==> src/rtl/piso_pkg.sv <==
// Shared types and helpers for the parallel-in/serial-out serializer.
package piso_pkg;

  typedef enum logic {
    IDLE  = 1'b0,
    SHIFT = 1'b1
  } state_e;

  // Widest frame the reversal helper handles; wider frames need this raised.
  localparam int unsigned REV_MAX_W = 64;

  // Reverses the low 'width' bits of data; bits above 'width' come back zero.
  function automatic logic [REV_MAX_W-1:0] bit_reverse(
    input logic [REV_MAX_W-1:0] data,
    input int unsigned          width
  );
    logic [REV_MAX_W-1:0] rev;
    rev = '0;
    for (int unsigned i = 0; i < REV_MAX_W; i++) begin
      if (i < width) rev[i] = data[width-1-i];
    end
    return rev;
  endfunction

endpackage

==> src/rtl/piso_bit_counter.sv <==
// Down-counter tracking the bits left in the current frame.
module piso_bit_counter #(
  parameter int unsigned      CNT_W    = 3,
  parameter logic [CNT_W-1:0] LOAD_VAL = '1
) (
  input  logic clk,
  input  logic reset,
  input  logic load,
  input  logic dec,
  output logic zero
);

  logic [CNT_W-1:0] cnt_q;

  // NOTE: sequential state uses non-blocking assignments so every flop
  // samples pre-edge values; the async active-low reset sits in the sensitivity list.
  always_ff @(posedge clk or negedge reset) begin
    if (!reset) begin
      cnt_q <= '0;
    end else if (load) begin
      cnt_q <= LOAD_VAL;
    end else if (dec && (cnt_q != '0)) begin
      cnt_q <= cnt_q - 1'b1;
    end
  end

  assign zero = (cnt_q == '0);

endmodule

==> src/rtl/piso_serializer.sv <==
// Parallel-in/serial-out shift register with valid/ready on both sides.
// load_ready depends combinationally on so_ready so a new word can be
// accepted on the same edge that the last bit of the current frame leaves.
module piso_serializer
  import piso_pkg::*;
#(
  parameter  int unsigned WIDTH = 8,
  localparam int unsigned CNT_W = $clog2(WIDTH)
) (
  input  logic             clk,
  input  logic             reset,
  input  logic             load_valid,
  output logic             load_ready,
  input  logic [WIDTH-1:0] load_data,
  input  logic             load_msb_first,
  output logic             so_valid,
  input  logic             so_ready,
  output logic             so_data,
  output logic             so_last,
  output logic             busy,
  output logic             frame_done
);

  state_e               state_q, state_d;
  logic [WIDTH-1:0]     shreg_q;
  logic [WIDTH-1:0]     load_word;
  logic [REV_MAX_W-1:0] rev_full;
  logic                 cnt_zero;
  logic                 load_fire;
  logic                 so_fire;
  logic                 last_fire;
  logic                 frame_done_q;

  // Handshakes
  assign load_ready = reset &&
                      ((state_q == IDLE) ||
                       ((state_q == SHIFT) && cnt_zero && so_ready));
  assign load_fire  = load_valid && load_ready;
  assign so_fire    = (state_q == SHIFT) && so_ready;
  assign last_fire  = so_fire && cnt_zero;

  // shreg[0] is always the next bit out, so MSB-first words are stored reversed.
  assign rev_full  = bit_reverse(REV_MAX_W'(load_data), WIDTH);
  assign load_word = load_msb_first ? rev_full[WIDTH-1:0] : load_data;

  piso_bit_counter #(
    .CNT_W    (CNT_W),
    .LOAD_VAL (CNT_W'(WIDTH - 1))
  ) u_bit_counter (
    .clk   (clk),
    .reset (reset),
    .load  (load_fire),
    .dec   (so_fire && !cnt_zero),
    .zero  (cnt_zero)
  );

  // FSM state register
  always_ff @(posedge clk or negedge reset) begin
    if (!reset) state_q <= IDLE;
    else        state_q <= state_d;
  end

  // FSM next state
  // NOTE: every always_comb output gets a default first, so no path can
  // leave it unassigned and infer a latch.
  always_comb begin
    state_d = state_q;
    unique case (state_q)
      IDLE:  if (load_fire) state_d = SHIFT;
      SHIFT: if (last_fire) state_d = load_fire ? SHIFT : IDLE;
      default: state_d = IDLE;
    endcase
  end

  // FSM outputs
  always_comb begin
    so_valid = 1'b0;
    so_data  = 1'b0;
    so_last  = 1'b0;
    busy     = 1'b0;
    if (state_q == SHIFT) begin
      so_valid = 1'b1;
      so_data  = shreg_q[0];
      so_last  = cnt_zero;
      busy     = 1'b1;
    end
  end

  // Shift register: a reload wins over the final shift of the previous frame.
  always_ff @(posedge clk or negedge reset) begin
    if (!reset) begin
      shreg_q <= '0;
    end else if (load_fire) begin
      shreg_q <= load_word;
    end else if (so_fire) begin
      shreg_q <= {1'b0, shreg_q[WIDTH-1:1]};
    end
  end

  always_ff @(posedge clk or negedge reset) begin
    if (!reset) frame_done_q <= 1'b0;
    else        frame_done_q <= last_fire;
  end

  assign frame_done = frame_done_q;

endmodule

==> config.mk <==
export PLATFORM = ihp-sg13g2
export DESIGN_NAME = piso_serializer
export DESIGN_NICKNAME = d
export VERILOG_FILES = /design/src/rtl/piso_pkg.sv /design/src/rtl/piso_bit_counter.sv /design/src/rtl/piso_serializer.sv
export SDC_FILE = /design/constraint.sdc
export NUM_CORES = 1
export LEC_CHECK = 0
export BUFFER_PORTS_ARGS = -buffer_cell sg13g2_buf_4
export CAP_MARGIN = 20
export CORE_AREA = 20 20 83 86
export CTS_CLUSTER_DIAMETER = 30
export CTS_CLUSTER_SIZE = 6
export DETAILED_ROUTE_END_ITERATION = 8
export DIE_AREA = 0 0 103 106
export PLACE_DENSITY_LB_ADDON = 0.25
export SLEW_MARGIN = 20
export SYNTH_ARGS = -nofsm -noshare
export SYNTH_HDL_FRONTEND = slang
export SYNTH_SLANG_ARGS = --single-unit
==> constraint.sdc <==
create_clock -name clk -period 2.1 [get_ports clk]
set_clock_uncertainty 0.05 [all_clocks]
set_input_delay 0 -clock clk [delete_from_list [all_inputs] [get_ports clk]]
set_output_delay 0 -clock clk [all_outputs]
set_load 0.01 [all_outputs]
==> ihp-sg13g2_excerpts/config.mk <==
# Excerpt of ihp-sg13g2/config.mk
# A value set with ?= is a default, which the design's own settings replace.
export DONT_USE_CELLS += \
sg13g2_lgcp_1 \
sg13g2_sighold \
sg13g2_slgcp_1 \
sg13g2_dfrbp_2
export IO_PLACER_V ?= Metal2
export IO_PLACER_H ?= Metal3
export MIN_ROUTING_LAYER    ?= Metal2
export MAX_ROUTING_LAYER    ?= Metal5
==> ihp-sg13g2_excerpts/tech.lef <==
# Excerpt of ihp-sg13g2/lef/sg13g2_tech.lef
LAYER Metal1
  TYPE ROUTING ;
  DIRECTION HORIZONTAL ;
  PITCH 0.42 ;
  WIDTH 0.16 ;
END Metal1
LAYER Metal2
  TYPE ROUTING ;
  DIRECTION VERTICAL ;
  PITCH 0.48 ;
  WIDTH 0.20 ;
END Metal2
LAYER Metal3
  TYPE ROUTING ;
  DIRECTION HORIZONTAL ;
  PITCH 0.42 ;
  WIDTH 0.20 ;
END Metal3
LAYER Metal4
  TYPE ROUTING ;
  DIRECTION VERTICAL ;
  PITCH 0.48 ;
  WIDTH 0.20 ;
END Metal4
LAYER Metal5
  TYPE ROUTING ;
  DIRECTION HORIZONTAL ;
  PITCH 0.42 ;
  WIDTH 0.20 ;
END Metal5
# Excerpt of ihp-sg13g2/lef/sg13g2_stdcell.lef
SITE CoreSite
  CLASS CORE ;
  SIZE 0.48 BY 3.78 ;
END CoreSite
==> ihp-sg13g2_excerpts/setRC.tcl <==
# Excerpt of ihp-sg13g2/setRC.tcl
# Resistance in kohm and capacitance in pF, per um of wire. Final timing uses extracted values instead.
set_layer_rc -layer Metal2 -resistance 2.53519E-03 -capacitance 1.69121E-04
set_layer_rc -layer Metal3 -resistance 1.54329E-03 -capacitance 1.82832E-04
set_layer_rc -layer Metal4 -resistance 6.31424E-04 -capacitance 1.66454E-04
set_layer_rc -layer Metal5 -resistance 6.84051E-04 -capacitance 8.57431E-05
set_wire_rc -signal -resistance 2.07259E-03 -capacitance 1.73072E-04
set_wire_rc -clock -resistance 2.48603E-03 -capacitance 1.44812E-04
==> ihp-sg13g2_excerpts/cells.lib <==
/* Excerpt of the cell library that the flow read, with its values unchanged. It holds, for a
   selection of cell families, the type with the most instances after synthesis of run 1. It also
   covers part of the worst setup path after layout of run 1. Delay tables are given for some arcs
   of that path. Of an arc's conditions, only those that set its delay on the path are kept. The
   other tables are samples, cut to their first index points. Everything else is left out. */
/* ihp-sg13g2/lib/sg13g2_stdcell_typ_1p20V_25C.lib */
library (sg13g2_stdcell_typ_1p20V_25C) {
  delay_model : table_lookup;
  capacitive_load_unit (1,pf);
  leakage_power_unit : "1pW";
  time_unit : "1ns";
  voltage_unit : "1V";
  input_threshold_pct_fall : 50;
  input_threshold_pct_rise : 50;
  nom_temperature : 25;
  nom_voltage : 1.2;
  output_threshold_pct_fall : 50;
  output_threshold_pct_rise : 50;
  slew_lower_threshold_pct_fall : 20;
  slew_lower_threshold_pct_rise : 20;
  slew_upper_threshold_pct_fall : 80;
  slew_upper_threshold_pct_rise : 80;
  operating_conditions (sg13g2_stdcell_typ_1p20V_25C) {
    process : 1;
    temperature : 25;
    voltage : 1.2;
  }
  power_lut_template (POWER_7x7ds1) {
    variable_1 : input_transition_time;
    variable_2 : total_output_net_capacitance;
  }
  lu_table_template (TIMING_DELAY_7x7ds1) {
    variable_1 : input_net_transition;
    variable_2 : total_output_net_capacitance;
  }
  power_lut_template (passive_POWER_7x1ds1) {
    variable_1 : input_transition_time;
  }
  cell (sg13g2_a21oi_1) {
    area : 9.072;
    cell_leakage_power : 114.477;
    pin (Y) {
      direction : "output";
      function : "!((A1*A2)+B1)";
    }
    pin (A1) {
      direction : "input";
      capacitance : 0.00301392;
      rise_capacitance : 0.00298592;
      fall_capacitance : 0.00304192;
    }
    pin (A2) {
      direction : "input";
      capacitance : 0.00304949;
      rise_capacitance : 0.00309582;
      fall_capacitance : 0.00300316;
    }
    pin (B1) {
      direction : "input";
      capacitance : 0.00287829;
      rise_capacitance : 0.0029488;
      fall_capacitance : 0.00280779;
    }
  }
  cell (sg13g2_dfrbpq_1) {
    area : 48.9888;
    cell_leakage_power : 510.516;
    pin (Q) {
      direction : "output";
      function : "IQ";
      timing () {
        related_pin : "CLK";
        timing_sense : non_unate;
        timing_type : rising_edge;
        cell_fall (TIMING_DELAY_7x7ds1) {
          index_1 ("0.0186, 0.0966, 0.174, 0.3294, 0.6408, 1.263, 2.5074");
          index_2 ("0.001, 0.0234, 0.039, 0.0648, 0.108, 0.18, 0.3");
          values ( \
            "0.154285, 0.209118, 0.243731, 0.300859, 0.396453, 0.555453, 0.820278", \
            "0.191894, 0.246853, 0.281603, 0.338701, 0.434144, 0.593605, 0.857955", \
            "0.217177, 0.272107, 0.306819, 0.363899, 0.459339, 0.618299, 0.883161", \
            "0.253708, 0.308658, 0.343414, 0.400468, 0.495945, 0.654813, 0.919667", \
            "0.304544, 0.359502, 0.394272, 0.451322, 0.546755, 0.705678, 0.97054", \
            "0.373717, 0.428682, 0.463415, 0.520528, 0.615938, 0.774976, 1.03977", \
            "0.460282, 0.51517, 0.549932, 0.607023, 0.702482, 0.861511, 1.12629" \
          );
        }
      }
    }
    pin (CLK) {
      direction : "input";
      capacitance : 0.00276968;
      rise_capacitance : 0.00296935;
      fall_capacitance : 0.00253673;
      internal_power () {
        rise_power (passive_POWER_7x1ds1) {
          index_1 ("0.0186, 0.0966, 0.174");
          values ( \
            "0.0110468, 0.0106605, 0.0106869" \
          );
        }
      }
    }
    pin (D) {
      direction : "input";
      capacitance : 0.00141962;
      rise_capacitance : 0.00140953;
      fall_capacitance : 0.00142972;
    }
    pin (RESET_B) {
      direction : "input";
      capacitance : 0.00508666;
      rise_capacitance : 0.00509659;
      fall_capacitance : 0.00507838;
    }
    ff (IQ,IQN) {
      clear : "RESET_B'";
      clocked_on : "CLK";
      next_state : "D";
    }
  }
  cell (sg13g2_mux2_1) {
    area : 18.144;
    cell_leakage_power : 246.339;
    pin (X) {
      direction : "output";
      function : "(!S*A0)+(S*A1)";
      timing () {
        related_pin : "S";
        timing_sense : negative_unate;
        timing_type : combinational;
        when : "(A0 * !A1)";
        cell_fall (TIMING_DELAY_7x7ds1) {
          index_1 ("0.0186, 0.0966, 0.174, 0.3294, 0.6408, 1.263, 2.5074");
          index_2 ("0.001, 0.0234, 0.039, 0.0648, 0.108, 0.18, 0.3");
          values ( \
            "0.138607, 0.204684, 0.240811, 0.299048, 0.395457, 0.555442, 0.821987", \
            "0.171992, 0.237997, 0.274246, 0.332492, 0.428918, 0.58914, 0.855724", \
            "0.193266, 0.259153, 0.295551, 0.353757, 0.450214, 0.610351, 0.876965", \
            "0.223782, 0.289763, 0.326061, 0.384371, 0.480781, 0.640974, 0.90745", \
            "0.268417, 0.334422, 0.370815, 0.429111, 0.525507, 0.685743, 0.952196", \
            "0.330238, 0.396961, 0.433315, 0.491585, 0.588106, 0.748273, 1.01484", \
            "0.412935, 0.481315, 0.517845, 0.576458, 0.672935, 0.833431, 1.0999" \
          );
        }
      }
      internal_power () {
        related_pin : "S";
        rise_power (POWER_7x7ds1) {
          index_1 ("0.0186, 0.0966");
          index_2 ("0.001, 0.0234, 0.039");
          values ( \
            "0.00907677, 0.00945737, 0.00948487", \
            "0.00898543, 0.00934673, 0.00940513" \
          );
        }
      }
    }
    pin (A0) {
      direction : "input";
      capacitance : 0.00278055;
      rise_capacitance : 0.00282301;
      fall_capacitance : 0.00273808;
    }
    pin (A1) {
      direction : "input";
      capacitance : 0.00288461;
      rise_capacitance : 0.0029269;
      fall_capacitance : 0.00284232;
    }
    pin (S) {
      direction : "input";
      capacitance : 0.00505031;
      rise_capacitance : 0.00509659;
      fall_capacitance : 0.00500403;
    }
  }
  cell (sg13g2_nor3_2) {
    area : 16.3296;
    pin (Y) {
      direction : "output";
      function : "!(A+B+C)";
      timing () {
        related_pin : "B";
        timing_sense : negative_unate;
        timing_type : combinational;
        cell_rise (TIMING_DELAY_7x7ds1) {
          index_1 ("0.0186, 0.0966, 0.174, 0.3294, 0.6408, 1.263, 2.5074");
          index_2 ("0.001, 0.0468, 0.078, 0.1296, 0.216, 0.36, 0.6");
          values ( \
            "0.0646975, 0.269395, 0.406645, 0.633352, 1.01275, 1.64505, 2.69874", \
            "0.0892436, 0.298488, 0.43628, 0.663492, 1.04352, 1.67575, 2.72967", \
            "0.103805, 0.324675, 0.46273, 0.689967, 1.07028, 1.70316, 2.75697", \
            "0.121817, 0.374676, 0.516109, 0.744561, 1.12484, 1.75806, 2.81241", \
            "0.144463, 0.459076, 0.61494, 0.853322, 1.23753, 1.87139, 2.92623", \
            "0.178861, 0.584793, 0.771326, 1.04058, 1.44919, 2.09473, 3.1501", \
            "0.233236, 0.762208, 1.00207, 1.33103, 1.8054, 2.50736, 3.5984" \
          );
        }
      }
    }
    pin (A) {
      direction : "input";
      capacitance : 0.00575969;
      rise_capacitance : 0.00569391;
      fall_capacitance : 0.00582547;
    }
    pin (B) {
      direction : "input";
      capacitance : 0.0057518;
      rise_capacitance : 0.00575015;
      fall_capacitance : 0.00575344;
    }
    pin (C) {
      direction : "input";
      capacitance : 0.00557185;
      rise_capacitance : 0.00574315;
      fall_capacitance : 0.00540054;
    }
  }
}
-- After elaboration in Yosys (flattened, before gate mapping)
Index checks and enable logic that the tools add are counted.
- output and inout bits: 6
- bits in registers: 13
- reductions and logical operators: 14
- multiplexer cells: 11
- bitwise gates (word level): 1
- add/subtract/negate cells: 1
- operators with widths (operator ; count):
    2-to-1 mux 8 bit ; 3
    logical AND 1 bit ; 8
    2-to-1 mux 3 bit ; 2
    2-to-1 mux 1 bit ; 5
    nonzero test 2 bit ; 2
    logical NOT 3 bit ; 1
    nonzero test 3 bit ; 1
    subtractor 3 x 1 -> 3 bit (second input constant) ; 1
    one-hot mux 1 bit (2 select lines) ; 1
    logical NOT 1 bit ; 1
    logical OR 1 bit ; 1
    inverter 1 bit ; 1

-- Logic depth before layout (Yosys ltp)
Gate-level depths: netlist of run 1.
- depth after elaboration: 9
- mapped depth: 4

-- Hierarchy
Synthesis of run 1 repeated with hierarchy kept, for this count alone.
- cell total of the unflattened synthesis: 63
- area total of the unflattened synthesis: 1306.4 um2
- modules (own cells, without submodules) (module ; seq. area each (um2) ; cells an instance ; area an instance (um2) ; times used):
    piso_serializer ; 489.9 ; 48 ; 1046.9 ; 1
    piso_bit_counter ; 147.0 ; 15 ; 259.5 ; 1

-- Worst setup path before layout of run 1
Ideal clock, no wire load.
- path kind: register -> register
- start point: reg u_bit_counter.cnt_q[1]
- end point: reg shreg_q[0]
- data arrival time: 0.774 ns
- data required time: 1.928 ns
- path slack: 1.154 ns
- stages on the path, launching flop included: 5
- buffers on the path: 0
- path through: dfrbpq_1 > nor3_2 > nand2_2 > a21oi_2 > mux2_1
- longest elaborated chain between the ends: 7
- elaborated cells between the ends (all ways): 8
- those cells by class: mux (1); reduce/logical (7)
- ends and longest elaborated chain (item ; RTL line ; text):
    from (decl) ; piso_bit_counter.sv:13 ; logic [CNT_W-1:0] cnt_q;
    from (signal assigned) ; piso_bit_counter.sv:23 ; cnt_q <= cnt_q - 1'b1;
    logical NOT 3 bit * ; piso_bit_counter.sv:27 ; assign zero = (cnt_q == '0);
    logical AND 1 bit * (2 in series) ; piso_serializer.sv:37 ; ((state_q == SHIFT) && cnt_zero && so_ready));
    logical OR 1 bit * ; piso_serializer.sv:36 ; ((state_q == IDLE) ||
    logical AND 1 bit * ; piso_serializer.sv:35 ; assign load_ready = reset &&
    logical AND 1 bit * ; piso_serializer.sv:38 ; assign load_fire = load_valid && load_ready;
    2-to-1 mux 8 bit / nonzero test 2 bit (equally long branches) ; n/a ;
    to (signal assigned) ; piso_serializer.sv:94 ; shreg_q <= load_word;
    to (signal assigned) ; piso_serializer.sv:96 ; shreg_q <= {1'b0, shreg_q[WIDTH-1:1]};
    to (decl) ; piso_serializer.sv:25 ; logic [WIDTH-1:0] shreg_q;
Every way passes the cells marked *; elsewhere a longest branch is shown, timed or not.
A chain may end at the register's enable or synchronous reset.

-- Worst setup path after layout of run 1
- start point: reg u_bit_counter.cnt_q[1]
- end point: reg shreg_q[6]
The elaborated chain is that of the path after synthesis.

-- The excerpt's cells in the synthesized netlist of run 1
- instances and area (cell type ; count ; area (um2)):
    mux2_1 ; 23 ; 417.3
    dfrbpq_1 ; 13 ; 636.9
    a21oi_1 ; 6 ; 54.4
    nor3_2 ; 1 ; 16.3
    other types (15) ; 24 ; 226.8
    total ; 67 ; 1351.7

-- Cell delays on the worst setup path of the routed design of run 1
With extracted wires. A load is pins plus wire; the timer also models wire resistance, so a delay can differ from the table's value at that load.
- path kind: register -> register
- launch clock arrival: 0.1696 ns
- arc by arc (cell type ; timing arc ; edge in and out ; wire delay to the input (ns) ; slew at the input (ns) ; load capacitance (pF) ; cell delay (ns)):
    dfrbpq_1 ; CLK -> Q ; rise -> fall ; 0.0000 ; 0.0703 ; 0.0291 ; 0.2463
    nor3_2 ; B -> Y ; fall -> rise ; 0.0007 ; 0.0948 ; 0.0112 ; 0.1352
    nand2_2 ; B -> Y ; rise -> fall ; 0.0001 ; 0.1094 ; 0.0151 ; 0.0952
    a21oi_2 ; A2 -> Y ; fall -> rise ; 0.0001 ; 0.0629 ; 0.0509 ; 0.2157
    mux2_1 ; S -> X ; rise -> fall ; 0.0011 ; 0.2292 ; 0.0060 ; 0.2189
- data arrival time: 1.0828 ns
- data required time: 2.1116 ns
- path slack: 1.0288 ns

==> results.md, run 1 <==
- Number of global-route vias before repair: a little under 600
- Area of the core: 0.00377 mm²
- Largest net degree at the start of global routing: 9
- DRT iter0 DRCs: 13
- Area added between synthesis and finish: 25.4%
- Worst-skew pair later-pin latency: between 0.15 and 0.2 ns
- Setup tns final: 0 ns
- Pins Over Slew Limit: 0
- CTS max path bufs: 2
- Leakage: 142 nW
- Clock power share: 8.2%
- Routed Antenna Nets: 0
- GPL Wtd Cong: approximately 0.49
- Internal Power: 0.733 mW
- IR drop worst, VDD: 2.29 mV
- Dpl hpwl: around 1800 µm
- Critical path launch point type: flip-flop
- Pin slew with the least headroom to its limit: approximately 0.23 ns
- Number of remaining DRC errors: 0
- Max FO, Critical Path: 8
- Sequential share of the synthesized area: a little under half
- Share of layout cells above drive strength 1: between 20 and 30%
- Row Count: 16
- Final setup viols: 0
- Final Non-Filler Cells: 93
- I/O pin cnt: 19
- Nets: between 100 and 150
- ANT cells: 0
- Hold_ws: 0.0652 ns
- Worst Setup End Kind: flip-flop
- Vias after detailed routing: between 500 and 600
- Period Utilization, post-route: 51.0%
- Combinational power share: between 30% and 40%
- First-pass GRT wire length: ~3600 µm
- Crit-path leading delay family: flip-flops
- WP depth: 4
- Syn avg cell area: 20.2 µm²
- WP buf/inv: 0
- Clk slew on worst S/H paths: approximately 0.070 ns
- Min Tclk post-route: 1.07 ns
- Post-synth cell types: 19
- DRT Pass-1 Iters: 4
- Synth warn: 1
- Worst Hold Class: in -> reg
- Initial antenna violation count: 0
- Slew HR: about nine tenths
- Type of the worst setup path: reg -> reg
- Fmax: ~0.93 GHz
- Area of the mapped netlist: ~0.0014 mm²
- R2R depth: 4
- RSZ-0062 raised after global routing: false
- Chip height: between 100 and 150 µm
- Grt ovf: 0
- Clock sinks: 13
- Psw: 0.232 mW
- Placed Cells: 86
- N_taps: 0
- CTS root buf: buf_2
- Postcts setup bufs: 0
- CTS tree: done
- Synth Net Count: 80
- Syn Inst Count: 67
- Final Hold Fails: 0
- Required @ worst endpoint: 2.11 ns
- DIE AREA: about 0.011 mm²
- Hold depth: 3
- Cell area power density: between 500 and 600 mW/mm²
- GRT Total Usage: around 3.1%
- Sequential power share: roughly 56%
- Max-cap violations: 0
- Starting density of the core: a little over a third
- CP max-delay cell: dfrbpq_1
- Status: completed
- CTS buffer count: 3
- Synth area leaders: dfrbpq_1, mux2_1, a21oi_1
- Max-fanout violation count: 0
- Drt wl/cell: about 24 µm
- Htree depth: 1
- Drt via density: slightly below 6
- Critical path, cell by cell: nor3_2, nand2_2, a21oi_2, mux2_1
- Post-synth top area share: 47.1%
- Chip width: 103 µm
- Switching Share: 24.0%
- Crit-path max cell delay: 0.25 ns
- Largest area contributor in the netlist: dfrbpq_1
- IO buf count: 18
- Critical path arrival: between 1 and 1.5 ns
- Final wirelength: roughly 2200 µm
- Synth Register Bits: 13
registers in the layout, indices dropped and copies added (netlist names):
name,cells
frame_done,1
shreg_q,8
state_q,1
u_bit_counter.cnt_q,3
final cells by class:
class / count / area (µm²)
Clock inverter: 1 / 5.44
Multi-Input combinational cell: 49 / 675
Inverter: 2 / 10.9
Sequential cell: 13 / 637
Fill cell: 221 / 2080
Clock buffer: 3 / 27.2
Timing Repair Buffer: 25 / 339
path summary, 6_finish.rpt:
path                                              from                      to  slack (ns)
max in group asynchronous                        reset              shreg_q[4]        1.40
worst min-delay path                      load_data[0]              shreg_q[7]        0.07
min in group asynchronous                        reset  u_bit_counter.cnt_q[1]        0.33
worst max-delay path            u_bit_counter.cnt_q[1]              shreg_q[6]        1.03
worst min register to register  u_bit_counter.cnt_q[0]              frame_done        0.28
worst max register to register  u_bit_counter.cnt_q[1]              shreg_q[6]        1.03
kinds of logic after synthesis:
family	Yosys count	synth area share (%)
AOI/OAI and AO/OA	9	6.57
buffers and inverters	5	2.95
and+or+nand+nor	17	12.5
DFF	13	47.1
muxes	23	30.9
layer usage:
metal | track usage, % | wire [µm] | up-vias
Metal1 | - | - | 302
Metal2 | 8.00 | 1120 | 228
Metal3 | 5.04 | 1050 | 12
Metal4 | 0 | 61 | 0
Metal5 | 0 | 0 | -
worst min-delay path: stages:
cell	delay, ns
buf_4	0.07
mux2_1	0.08
mux2_1	0.08
placed cells by master (no fill, tap or decap), types with 3 or more instances in the layout:
| master | instances |
|---|---|
| mux2_1 | 23 |
| buf_4 | 18 |
| dfrbpq_1 | 13 |
| a21oi_1 | 6 |
| and2_1 | 4 |
| buf_1 | 4 |
| nand2_2 | 3 |
| inv_1 | 3 |
| buf_2 | 3 |
| dlygate4sd3_1 | 3 |
cell usage after synthesis:
| cell | number |
|---|---|
| buf_1 | 2 |
| nor2_1 | 1 |
| inv_1 | 2 |
| dfrbpq_1 | 13 |
| nand3_1 | 1 |
| nor3_2 | 1 |
| nor4_1 | 1 |
| nor3_1 | 1 |
| nand2_1 | 2 |
| buf_4 | 1 |
| a21oi_1 | 6 |
| nand2_2 | 3 |
| a22oi_1 | 1 |
| a21oi_2 | 1 |
| o21ai_1 | 1 |
| and2_1 | 4 |
| nand2b_2 | 1 |
| mux2_1 | 23 |
| nor2b_1 | 2 |
metrics by stage:
| stage | setup slack, ns | utilization [%] | cell area [µm²] | power (mW) |
|---|---|---|---|---|
| finish | 1.03 | 44.9 | 1690 | 0.965 |
| global route | 0.973 | 44.9 | 1690 | 1.02 |
| CTS | 1.02 | 44.9 | 1690 | 0.976 |
| detailed placement | 1.05 | 42.7 | 1610 | 0.895 |
| global placement | 1.07 | 42.7 | 1610 | 0.886 |
| floorplan | 1.15 | - | 1350 | 0.776 |
what timing repair did:
item                      CTS  global route
hold buffers                3             0
hold endpoints to repair    5             0
resized for setup           0             0
power groups by stage:
stage	Sequential [mW]	Clock [mW]	Combinational, mW
global placement	0.547	0	0.339
detailed placement	0.552	0	0.342
CTS	0.545	0.0821	0.350
global route	0.552	0.0924	0.375
finish	0.543	0.0796	0.343
floorplan	0.534	0	0.242
(Power assumes the default switching activity.)
==> inputs of run 2 (changes only) <==
==> constraint.sdc (replaced) <==
create_clock -name clk -period 1 [get_ports clk]
set_clock_uncertainty 0.05 [all_clocks]
set_input_delay 0 -clock clk [delete_from_list [all_inputs] [get_ports clk]]
set_output_delay 0 -clock clk [all_outputs]
set_load 0.01 [all_outputs]
==> results.md, run 2 (same netlist as run 1, synthesis figures left out) <==
- Combinational power share: about two fifths
- CTS tree: done
- DRT iter0 DRCs: 20
- Max-fanout violation count: 0
- Pin slew with the least headroom to its limit: around 0.22 ns
- Min Tclk post-route: ~0.92 ns
- Worst Hold Class: in -> reg
- GRT Metal2 Usage: between 8 and 9%
- First-pass GRT wire length: 3920 µm
- Sequential power share: between 50% and 60%
- Worst Setup End Kind: flip-flop
- Starting density of the core: 35.8%
- Cell area power density: 1180 mW/mm²
- Drt via density: between 5 and 6
- Drt wl/cell: 23.5 µm
- Internal Power: between 1.5 and 2 mW
- Area added between synthesis and finish: 30.1%
- Metal3 GRT Util: roughly 5.2%
- Most frequent cells in the layout: mux2_1, buf_4, dfrbpq_1
- Nets: around 110
- Pre-CTS setup slack: between 0.0009 and 0.001 ns
- Critical path arrival: 0.93 ns
- Largest net degree at the start of global routing: 9
- CTS root buf: buf_2
- Number of remaining DRC errors: 0
- Fmax: ~1.1 GHz
- Grt ovf: 0
- N_taps: 0
- Chip height: about 110 µm
- Max FO, Critical Path: 8
- Final Non-Filler Cells: 98
- Leakage: 139 nW
- Area of the core: approximately 0.0038 mm²
- Chip width: about 100 µm
- Share of layout cells above drive strength 1: slightly above 30%
- RSZ-0062 raised after global routing: false
- Max-cap violations: 0
- Global route hottest layer: Metal2
- Clock sinks: 13
- Finished Core Util: between 40% and 50%
- Period Utilization, post-route: between 90% and 100%
- CP max-delay cell: dlygate4sd3_1
- Setup tns final: 0 ns
- Crit-path max cell delay: 0.36 ns
- Critical path, cell by cell: dlygate4sd3_1, buf_4, nand2_2, buf_2, mux2_1, mux2_1
- Row Count: 16
- Clock power share: under 10%
- Htree depth: 1
- Type of the worst setup path: in -> reg
- Top reg by flops: shreg_q
- Metal4 Use GR: 0%
- Most common cell after layout, fill and taps aside: mux2_1
- Critical path launch point type: input port
- Routed Antenna Nets: 0
- CTS max path bufs: 2
- Placed Cells: roughly 90
- Final Hold Fails: 0
- Slew HR: 91.2%
- CTS buffer count: 3
- Worst-skew pair later-pin latency: about 0.17 ns
- Top Registers: shreg_q (8), u_bit_counter.cnt_q (3)
- Total power: a little over 2 mW
- ANT cells: 0
- DRT Pass-1 Iters: 3
- Clk slew on worst S/H paths: ~0.07 ns
- Cell repeated most along the worst path: mux2_1
- Required @ worst endpoint: around 1.0 ns
- IO buf count: 18
- Status: completed
- R2r setup slk: 0.09 ns
- I/O pin cnt: 19
- GPL Wtd Cong: between 0.4 and 0.5
- Final wirelength: between 2000 and 2500 µm
- Final setup viols: 0
- Number of global-route vias before repair: 621
- Dpl hpwl: between 1500 and 2000 µm
- Vias after detailed routing: ~550
- DIE AREA: roughly 0.011 mm²
- Max reg flops: 8
- Psw: roughly 0.49 mW
- Initial antenna violation count: 0
- Worst setup margin: 0.0768 ns
- Pins Over Slew Limit: 0
- Switching Share: between 20% and 30%
- GRT Total Usage: 3.27%
- IR drop worst, VDD: 11.7 mV
==> run 2: critical path, delay by kind of cell <==
family | cells | cell delay, ns
buf+inv | 3 | 0.59
mux | 2 | 0.29
simple gates | 1 | 0.04
==> run 2: cell type report <==
cell class              instances  area, µm²
clock buffers                   3       27.2
clock inverters                 1       5.44
fillers                       223       2020
inverters                       2       10.9
multi-input cells              49        675
flip-flops and latches         13        637
repair buffers                 30        403
==> run 2: worst paths after layout <==
path                                         from  cells after the start                      to
setup / recovery                         so_ready                      6              shreg_q[1]
hold / removal                       load_data[3]                      3              shreg_q[4]
setup reg to reg           u_bit_counter.cnt_q[0]                      5              shreg_q[7]
hold reg to reg                           state_q                      2              frame_done
max in group asynchronous                   reset                      2  u_bit_counter.cnt_q[0]
min in group asynchronous                   reset                      2  u_bit_counter.cnt_q[2]
==> run 2: power groups by stage <==
stage,clock (mW),combinational (mW),sequential [mW]
6_report,0.162,0.800,1.11
5_1_grt,0.195,0.884,1.13
4_1_cts,0.171,0.803,1.11
3_5_place_dp,0,0.771,1.13
3_3_place_gp,0,0.769,1.12
2_1_floorplan,0,0.507,1.12
==> run 2: repair_timing <==
item	in CTS	in global routing
pin swaps	1	0
setup buffers	1	0
gates resized for setup	0	2
hold buffers	4	0
endpoints found under the hold margin	5	0
endpoints found under the setup margin	8	2
==> run 2: stage by stage <==
step	hold slack, ns	instance area (µm²)
final	0.0699	1760
after global routing	0.0535	1760
after CTS	0.0635	1760
after detailed placement	0.129	1640
after global placement	0.134	1640
after floorplan	0.0207	1350
==> run 2: layer usage <==
layer   share of wire [%]  wire, µm
Metal2                 52      1200
Metal5                  0         0
Metal3                 47      1080
Metal4               0.87        20
==> inputs of run 3 (changes only) <==
==> constraint.sdc (replaced) <==
create_clock -name clk -period 1.1 [get_ports clk]
set_clock_uncertainty 0.05 [all_clocks]
set_input_delay 0 -clock clk [delete_from_list [all_inputs] [get_ports clk]]
set_output_delay 0 -clock clk [all_outputs]
set_load 0.01 [all_outputs]
==> results.md, run 3 (same netlist as run 1, synthesis figures left out) <==
- Nets: approximately 110
- R2r setup slk: between 0.1 and 0.15 ns
- Placed Cells: 87
- Slew HR: 91.5%
- Setup tns final: 0 ns
- CTS root buf: buf_2
- Chip width: about 100 µm
- Row Count: 16
- Metal4 WL: about 24 µm
- Number of remaining DRC errors: 0
- Starting density of the core: 35.8%
- Max FO, Critical Path: 8
- Final Non-Filler Cells: 95
- GPL Wtd Cong: 0.493
- Most common cell after layout, fill and taps aside: mux2_1
- Worst Hold Class: in -> reg
- Max reg flops: 8
- RR Startpoint: u_bit_counter.cnt_q[1]
- Crit-path leading delay family: flip-flops
- Share of layout cells above drive strength 1: between 30% and 40%
- Area after DPL: approximately 0.0016 mm²
- First-pass GRT wire length: just under 4000 µm
- Hold depth: 3
- Initial antenna violation count: 0
- Final Hold Fails: 0
- Pin slew with the least headroom to its limit: ~0.21 ns
- Critical path arrival: 1.00 ns
- Drt via density: about 6
- Drt wl/cell: 23.1 µm
- Clk slew on worst S/H paths: approximately 0.080 ns
- WP buf/inv: 1
- Max-cap violations: 0
- Worst Setup End Kind: flip-flop
- CTS tree: done
- Pre-CTS setup slack: about 0.06 ns
- Psw: 0.444 mW
- Final setup viols: 0
- Leakage: ~140 nW
- DRT Pass-1 Iters: 4
- Clock power share: under 10%
- Vias after detailed routing: about 570
- Finished Core Util: roughly 46%
- ANT cells: 0
- Worst-skew pair later-pin latency: around 0.17 ns
- CTS buffer count: 3
- Crit-path max cell delay: around 0.25 ns
- Top Registers: shreg_q (8), u_bit_counter.cnt_q (3)
- Switching Share: between 20% and 30%
- Pins Over Slew Limit: 0
- Most frequent cells in the layout: mux2_1, buf_4, dfrbpq_1
- Reg2Reg Capture Point: shreg_q[1]
- Clock sinks: 13
- IO buf count: 18
- WL Metal2: 1080 µm
- Hold Path Sink: shreg_q[4]
- RSZ-0062 raised after global routing: false
- Required @ worst endpoint: 1.11 ns
- Internal Power: 1.42 mW
- Largest net degree at the start of global routing: 9
- DIE AREA: about 0.011 mm²
- Combinational power share: roughly 37%
- Critical path launch point type: flip-flop
- Htree depth: 1
- Total power: about 1.9 mW
- Routed Antenna Nets: 0
- Hold_ws: around 0.064 ns
- Sequential power share: between 50% and 60%
- Final wirelength: between 2000 and 2500 µm
- Critical path, cell by cell: nor3_2, nand2_2, a21oi_2, buf_8, mux2_1
- CTS max path bufs: 2
- IR drop worst, VDD: approximately 5.0 mV
- Period Utilization, post-route: ~90%
- Area of the core: approximately 0.0038 mm²
- Max-fanout violation count: 0
- CP max-delay cell: dfrbpq_1
- Min-Delay Startpoint: load_data[3]
- I/O pin cnt: 19
- DR WL Metal3: about 1100 µm
- Worst setup margin: around 0.10 ns
- Fmax: around 1 GHz
- Min Tclk post-route: between 0.9 and 1 ns
- Top reg by flops: shreg_q
- Chip height: roughly 110 µm
- Grt ovf: 0
- GRT Total Usage: ~3.2%
- Fill cells: 216
- Cell area power density: 1080 mW/mm²
- Type of the worst setup path: reg -> reg
- Dpl hpwl: about 1700 µm
- DRT iter0 DRCs: 30
- Area added between synthesis and finish: 27.8%
- R2R depth: 5
- Top sig layer: Metal5
- N_taps: 0
- Number of global-route vias before repair: between 600 and 700
- Post-route cell area: approximately 0.0017 mm²
- Status: completed
-- run 3: cell types whose count changed in the layout (fill, tap and decap cells not counted), sizes merged --
cell         change
buf              -2
dlygate4sd2      -1
-- run 3: area by class of cell --
class	instances	area [µm²]	area share [%]
Clock buffer	3	27.2	1.58
Clock inverter	1	5.44	0.315
Inverter	2	10.9	0.630
Multi-Input combinational cell	49	675	39.1
Sequential cell	13	637	36.9
Timing Repair Buffer	27	372	21.5
-- run 3: repair_timing --
| action | in CTS | in global routing |
|---|---|---|
| setup endpoints to repair | 0 | 8 |
| endpoints found under the hold margin | 6 | 0 |
| resized for setup | 0 | 0 |
| hold buffers | 3 | 0 |
| setup buffers | 0 | 1 |
-- run 3: worst reg2reg max path, delay by kind of cell, from the launching register on --
| kind | cells | stage delay [ns] |
|---|---|---|
| AOI/OAI and AO/OA | 1 | 0.10 |
| muxes | 1 | 0.15 |
| DFF | 1 | 0.25 |
| and+or+nand+nor | 2 | 0.22 |
| buffers and inverters | 1 | 0.10 |
-- run 3: how the worst max path moves through the flow --
stage,from,end,slack [ns],depth (start not counted)
finish,u_bit_counter.cnt_q[1],shreg_q[1],0.10,5
global route,u_bit_counter.cnt_q[1],load_ready,0.06,5
CTS,u_bit_counter.cnt_q[1],shreg_q[1],0.03,4
detailed placement,u_bit_counter.cnt_q[1],shreg_q[7],0.06,4
global placement,u_bit_counter.cnt_q[1],shreg_q[6],0.09,4
floorplan,u_bit_counter.cnt_q[1],shreg_q[0],0.15,4
-- run 3: power groups by stage --
stage	combinational [mW]	sequential, mW	clock, mW
after global routing	0.751	1.05	0.178
after CTS	0.674	1.03	0.158
after detailed placement	0.659	1.05	0
after global placement	0.660	1.04	0
final	0.680	1.03	0.153
after floorplan	0.461	1.02	0
-- run 3: metal layers --
| layer | global-route usage [%] | vias to the layer above |
|---|---|---|
| Metal1 | - | 306 |
| Metal4 | 0 | 2 |
| Metal3 | 5.56 | 6 |
| Metal2 | 7.40 | 251 |
| Metal5 | 0 | - |
